File: config.mk
export PLATFORM = asap7
export DESIGN_NAME = secure_router_fifo
export DESIGN_NICKNAME = d
export VERILOG_FILES = /design/src/rtl/secure_router_fifo.sv
export SDC_FILE = /design/constraint.sdc
export NUM_CORES = 1
export LEC_CHECK = 0
export BUFFER_PORTS_ARGS = -buffer_cell BUFx2_ASAP7_75t_R
export CORE_UTILIZATION = 55
export CORNER = TC
export CTS_BUF_LIST = BUFx16f_ASAP7_75t_R
export DETAILED_ROUTE_END_ITERATION = 8
export GPL_TIMING_DRIVEN = 0
export HOLD_SLACK_MARGIN = 10.0
export PLACE_DENSITY = 0.76
export SKIP_LAST_GASP = 1
export SLEW_MARGIN = 20
export SYNTH_ARGS = -nofsm -noshare
export SYNTH_HDL_FRONTEND = slang
export SYNTH_SLANG_ARGS = --single-unit
File: constraint.sdc
# times in ps, capacitances in fF
create_clock -name clk -period 799 [get_ports clk]
set_input_delay 79.9 -clock clk [delete_from_list [all_inputs] [get_ports clk]]
set_output_delay 79.9 -clock clk [all_outputs]
set_load 2 [all_outputs]
File: src/rtl/secure_router_fifo.sv
// secure_router_fifo
//   Routes input words to one of NCH per-channel first-word-fall-through
//   FIFOs selected by in_addr. Each stored word carries an even-parity bit
//   as its MSB. Channels can be locked through a configuration mask; words
//   sent to a locked channel are accepted and discarded, and a saturating
//   8-bit counter records how many were dropped.
// Ports
//   clk, rst_n           : rising-edge clock, asynchronous active-low reset
//   in_valid/in_ready    : input handshake
//   in_addr, in_data     : destination channel and payload
//   cfg_we, cfg_lock     : lock mask load strobe and mask (bit i locks ch i)
//   out_valid/out_ready  : per-channel output handshake
//   out_data             : channel i word at [i*(DATA_W+1) +: DATA_W+1]
//   drop_cnt             : saturating count of words dropped at locked channels
module secure_router_fifo #(
  parameter int DATA_W = 4,
  parameter int NCH    = 4,
  parameter int DEPTH  = 4,
  localparam int ADDR_W = $clog2(NCH)
) (
  input  logic                      clk,
  input  logic                      rst_n,
  input  logic                      in_valid,
  output logic                      in_ready,
  input  logic [ADDR_W-1:0]         in_addr,
  input  logic [DATA_W-1:0]         in_data,
  input  logic                      cfg_we,
  input  logic [NCH-1:0]            cfg_lock,
  output logic [NCH-1:0]            out_valid,
  input  logic [NCH-1:0]            out_ready,
  output logic [NCH*(DATA_W+1)-1:0] out_data,
  output logic [7:0]                drop_cnt
);

  localparam int WORD_W = DATA_W + 1;
  localparam int IDX_W  = $clog2(DEPTH);
  localparam int PTR_W  = IDX_W + 1;

  // Even parity over the payload: XOR of all payload bits.
  function automatic logic even_parity(input logic [DATA_W-1:0] d);
    return ^d;
  endfunction

  logic                run_r;   // high once reset release has been synchronised
  logic [NCH-1:0]      lock_r;
  logic [7:0]          drop_cnt_r;
  logic [PTR_W-1:0]    wr_ptr_r [NCH];
  logic [PTR_W-1:0]    rd_ptr_r [NCH];
  logic [WORD_W-1:0]   mem_r    [NCH][DEPTH];
  logic [WORD_W-1:0]   head_r   [NCH];

  logic [NCH-1:0]      full_s;
  logic [NCH-1:0]      empty_s;
  logic [NCH-1:0]      push_s;
  logic [NCH-1:0]      pop_s;
  logic                drop_s;
  logic [WORD_W-1:0]   in_word_s;
  logic [PTR_W-1:0]    rd_nxt_s   [NCH];
  logic [PTR_W-1:0]    wr_nxt_s   [NCH];
  logic [WORD_W-1:0]   head_nxt_s [NCH];

  // Per-channel full/empty from the extra-MSB pointer scheme.
  always_comb begin
    full_s  = '0;
    empty_s = '0;
    for (int i = 0; i < NCH; i++) begin
      empty_s[i] = (wr_ptr_r[i] == rd_ptr_r[i]);
      full_s[i]  = (wr_ptr_r[i][PTR_W-1] != rd_ptr_r[i][PTR_W-1]) &&
                   (wr_ptr_r[i][IDX_W-1:0] == rd_ptr_r[i][IDX_W-1:0]);
    end
  end

  // Input acceptance, push/pop/drop decisions. Transfers are suppressed
  // until run_r shows the reset release has been seen by a clock edge.
  always_comb begin
    in_word_s = {even_parity(in_data), in_data};
    in_ready  = lock_r[in_addr] | ~full_s[in_addr];
    drop_s    = run_r & in_valid & lock_r[in_addr];
    push_s    = '0;
    pop_s     = '0;
    for (int i = 0; i < NCH; i++) begin
      push_s[i] = run_r & in_valid & (in_addr == ADDR_W'(i)) & ~lock_r[i] & ~full_s[i];
      pop_s[i]  = ~empty_s[i] & out_ready[i];
    end
  end

  // Next head word: the word that will sit at the read pointer after this
  // edge. When that slot is being written this same edge, take the
  // incoming word; when the FIFO ends up empty, keep the old head.
  always_comb begin
    for (int i = 0; i < NCH; i++) begin
      rd_nxt_s[i] = rd_ptr_r[i] + PTR_W'(pop_s[i]);
      wr_nxt_s[i] = wr_ptr_r[i] + PTR_W'(push_s[i]);
      if (rd_nxt_s[i] == wr_nxt_s[i]) begin
        head_nxt_s[i] = head_r[i];
      end else if (push_s[i] && (rd_nxt_s[i] == wr_ptr_r[i])) begin
        head_nxt_s[i] = in_word_s;
      end else begin
        head_nxt_s[i] = mem_r[i][rd_nxt_s[i][IDX_W-1:0]];
      end
    end
  end

  // Reset-release synchroniser, lock mask and saturating drop counter.
  always_ff @(posedge clk or negedge rst_n) begin
    if (!rst_n) begin
      run_r      <= 1'b0;
      lock_r     <= '0;
      drop_cnt_r <= 8'd0;
    end else begin
      run_r <= 1'b1;
      if (cfg_we) begin
        lock_r <= cfg_lock;
      end
      if (drop_s && (drop_cnt_r != 8'hFF)) begin
        drop_cnt_r <= drop_cnt_r + 8'd1;
      end
    end
  end

  // Per-channel FIFO storage, pointers and registered head word.
  always_ff @(posedge clk or negedge rst_n) begin
    if (!rst_n) begin
      for (int i = 0; i < NCH; i++) begin
        wr_ptr_r[i] <= '0;
        rd_ptr_r[i] <= '0;
        head_r[i]   <= '0;
        for (int j = 0; j < DEPTH; j++) begin
          mem_r[i][j] <= '0;
        end
      end
    end else begin
      for (int i = 0; i < NCH; i++) begin
        if (push_s[i]) begin
          mem_r[i][wr_ptr_r[i][IDX_W-1:0]] <= in_word_s;
        end
        wr_ptr_r[i] <= wr_nxt_s[i];
        rd_ptr_r[i] <= rd_nxt_s[i];
        head_r[i]   <= head_nxt_s[i];
      end
    end
  end

  // Output flattening.
  always_comb begin
    out_valid = ~empty_s;
    drop_cnt  = drop_cnt_r;
    out_data  = '0;
    for (int i = 0; i < NCH; i++) begin
      out_data[i*WORD_W +: WORD_W] = head_r[i];
    end
  end

endmodule

# After elaboration in Yosys (flattened, before gate mapping)
# Cells that the tools add are included.
# classes
add_sub_neg	9
order_cmp	13
eq_ne	24
muxes	32
bitwise	41
reduce_logical	15
# ops
operator	count
$bwmux 20	4
$mux 5	16
$bmux 5 s2	4
$demux 5 s2	4
$eq 3x3->1	12
$add 3x1->3	8
$ge 3x3->1 const B	8
$not 2->3	8
$and 1x1->1	18
$logic_and 1x1->1	13
$not 1->1	13
$lt 3x1->1 const B	4
$add 8x1->8 const B	1
$eq 2x2->1	4
$ne 8x8->1 const B	1
$bmux 1 s2	2
$eq 2x2->1 const B	2
$ne 1x1->1	4
$not 4->4	1
$reduce_xor 4->1	1
$lt 2x3->1 const B	1
$eq 2x1->1 const B	1
$logic_not 2->1	1
$mux 1	2
$or 1x1->1	1
# totals
reg_bits	137
inputBits	18
out_inout_bits	33
elab_cells	165

# Longest topological paths before layout
# depth
ltp_word	9
depth_mapped	10

# Worst setup path after synthesis
# OpenSTA, ideal clock, no wires.
# synth_timing
kind	reg2reg
startpoint	register wr_ptr_r[3] (netlist bit)
endpoint	register head_r (netlist bit out_data[10])
setup_ps	28.2
t_arrival_ps	360.2
slack_ps	410.6
path_stages_with_launch	10
cell_sequence	DFFASRHQNx1 XOR2x2 OR4x1 OA211x2 BUFx3 XNOR2x2 OA211x2 BUFx3 OR3x1 OAI22x1
# synth_rtl
element	line	rtl
start, declared	47	logic [PTR_W-1:0] wr_ptr_r [NCH];
start signal, assigned by index	137	wr_ptr_r[i] <= wr_nxt_s[i];
end signal, assigned by index	139	head_r[i] <= head_nxt_s[i];
end, declared	50	logic [WORD_W-1:0] head_r [NCH];

# Worst setup path in the final report
# layout_timing
startpoint	register wr_ptr_r[8] (netlist bit)
endpoint	output port in_ready
# layout_via
elab_chain_cells	6
# layout_lines
element	line	rtl
$ne 1x1->1	68	full_s[i] = (wr_ptr_r[i][PTR_W-1] != rd_ptr_r[i][PTR_W-1]) &&
$logic_and 1x1->1	68	
$bmux 1 s2	77	in_ready = lock_r[in_addr] | ~full_s[in_addr];
$mux 1 (implied by the code)	77	
$not 1->1	77	
$or 1x1->1	77	
end, declared	24	output logic in_ready,
# No other way between the ends. The select of a mux whose other input is x is not followed.

==> metrics.txt <==
status finished, final reports clean; total CTS buffers 17; Post-route DRC 0; Max-Cap Viols 0; Initial Utilization 55.8%; crit path max fanout 5; Worst slew margin 63.9%; DR iter-0 viols 270; Main synth FF type DFFASRHQNx1; router iterations before antenna repair 4; Hold Violations, Final 0; slew at the pin with the worst max-slew slack 116 ps; startpoint types flop; period utilization 52.3%; Reg2Reg Depth 10; first-pass GRT wire length 4020 um; Final ANT Viol Nets 0; fin nets 1063; Final Util 65.0%; Synth area leaders DFFASRHQNx1, NAND2x1, OA21x2; Synth top area share 41.9%; setup slack at placement 394 ps; Synth area leader DFFASRHQNx1; setup violators final 0; Final Critical Period 418 ps; syn avg cell area 0.148 um2; Hold Crit Class in2async; worst-skew pair later-pin latency 62 ps; Placer Congestion 0.597; Post-Syn Area 124 um2; GRT Overall Usage 10.8%; Clock Sinks 137; CTS Hold Buffers Added 0; routed wire length 2510 um; die width 17.0 um; post-synthesis sequential area ratio 41.9%; Worst Setup End Kind output port; worst r2r src rd_ptr_r[6]; VDD IR max 3.45 mV; WP data required 719 ps; detailed placement HPWL 1800 um; Die ar. 289 um2; Async S/R FF share, synth 100%; setup ws final 381 ps; row count 55; final setup TNS 0 ps; vias in the first global route 7846; critical path class reg2out; Power Density 10500 nW/um2; largest net degree at the start of global routing 58; share of cells above drive strength 1 36.5%; FF-to-FF End out_data[9]; clk_skew 7.77 ps; Syn Inst Count 839; Root Buffer BUFx16f; I/O pin count 51; maximum buffer depth of the clock tree 2; CTS tree done; total vias in the final route 8880; via/cell ratio 7.60; Die Ht 17.0 um; Worst-path clk slew 12 ps; grt ovf 0; achievable clock frequency 2390 MHz; FF+latch count, synth 137; RSZ-0062 raised after global routing no; Layout fillers 1151; # Post-CTS Setup Buffers 0; Worst EP arrival 338 ps; CTS H-Tree Depth 4; P&R area growth vs syn 16.6%; P_leak 105 nW; Gates resized, CTS repair 0; Synth cell types 38; count of input and output buffers 48; antenna fix cells 0; CORE AREA 222 um2; r2r setup slk 392 ps; Synth Warn # 1; WL/cell 2.15 um; max-slew violations 0
[final cells by class]
class | count | area, um2 | area share, %
multi-input combinational | 577 | 64.3 | 44.5
sequential | 137 | 51.9 | 36.0
tie | 138 | 6.04 | 4.18
clock buffer | 17 | 5.45 | 3.78
buffer | 53 | 4.48 | 3.10
timing repair buffer | 50 | 4.42 | 3.06
tap | 110 | 3.21 | 2.22
inverter | 71 | 3.11 | 2.15
clock inverter | 15 | 1.47 | 1.02
[per-layer routing]
metal / global-route usage, % / routed length [um] / vias up
M7: 0 / 0 / -
M4: 2.52 / 259 / 54
M6: 0 / 0 / 0
M3: 21.8 / 1250 / 560
M1: - / - / 3235
M2: 26.7 / 948 / 5031
M5: 2.04 / 50 / 0
[synthesized netlist by cell type (4+ instances only)]
cell / number
NAND2x1: 97
OA211x2: 32
OA31x2: 4
NAND3x1: 7
INVx1: 71
XOR2x2: 19
OR4x1: 13
AO31x2: 5
OR2x2: 10
OR3x1: 66
AO22x2: 5
AND3x1: 23
AO21x1: 34
OA222x2: 17
BUFx6f: 5
OA22x2: 20
OAI22x1: 21
OAI21x1: 14
OR5x1: 9
OA21x2: 75
BUFx3: 8
AND2x2: 28
NOR2x1: 18
XNOR2x2: 34
DFFASRHQNx1: 137
BUFx2: 37
AND4x1: 10
[logic make-up after synthesis]
| group | synth area share, % |
|---|---|
| AOI/OAI and AO/OA | 23.5 |
| DFF | 41.9 |
| buffers and inverters | 6.12 |
| other | 0.0353 |
| xor gates and xnor gates | 7.28 |
| and+or+nand+nor | 21.2 |
[registers in the layout (all words and copies together) (netlist names)]
| name | count |
|---|---|
| drop_cnt | 8 |
| rd_ptr_r | 12 |
| run_r | 1 |
| out_data | 20 |
| mem_r | 80 |
| wr_ptr_r | 12 |
| lock_r | 4 |
[where the power goes]
group          internal, mW  switching (mW)  total, mW  leakage [nW]
clock                 0.154           0.102      0.256          10.1
combinational         0.454           0.400      0.854          68.6
sequential            0.337          0.0743      0.411          26.2
total                 0.944           0.576       1.52           105
[cell usage in the layout, fill, tap and decap left out, drive strengths merged, types with 2 or more instances in the layout]
| cell | count |
|---|---|
| TIEHI | 138 |
| DFFASRHQN | 137 |
| BUF | 120 |
| NAND2 | 97 |
| INV | 85 |
| OA21 | 75 |
| OR3 | 66 |
| XNOR2 | 37 |
| AO21 | 34 |
| OA211 | 32 |
| AND2 | 28 |
| AND3 | 23 |
| OAI22 | 21 |
| OA22 | 20 |
| XOR2 | 19 |
| NOR2 | 19 |
| OA222 | 17 |
| OAI21 | 14 |
| OR4 | 13 |
| AND4 | 10 |
| OR2 | 10 |
| OR5 | 9 |
| NAND3 | 7 |
| AO31 | 5 |
| AO22 | 5 |
| OA31 | 4 |
| AOI21 | 3 |
| AND5 | 2 |
| AOI221 | 2 |
| AO32 | 2 |
[worst max-delay path, cell delays in order (launching register included)]
cell	delay, ps
DFFASRHQNx1	71
XOR2x2	50
AND3x1	38
NAND2x1	13
OA211x2	36
OR4x1	42
BUFx2	25
[per-stage QoR]
step / hold WS [ps] / std cells / area [um2] / power [mW]
after global routing: 24.8 / 1168 / 144 / 1.57
after CTS: 23.5 / 1168 / 144 / 1.52
after floorplan: 54.8 / 976 / 130 / 1.15
final: 23.4 / 1168 / 144 / 1.52
after global placement: 56.9 / 1134 / 137 / 1.25
after detailed placement: 57.1 / 1136 / 138 / 1.26
[worst max-delay path by stage]
stage                     start            to  slack (ps)  cells after the start
floorplan           wr_ptr_r[3]  out_data[10]         411                      9
global placement    wr_ptr_r[3]  out_data[10]         395                      9
detailed placement  rd_ptr_r[6]   out_data[8]         394                     10
CTS                 wr_ptr_r[8]      in_ready         383                      6
global route        wr_ptr_r[8]      in_ready         375                      6
finish              wr_ptr_r[8]      in_ready         381                      6
(Power assumes the default switching activity.)
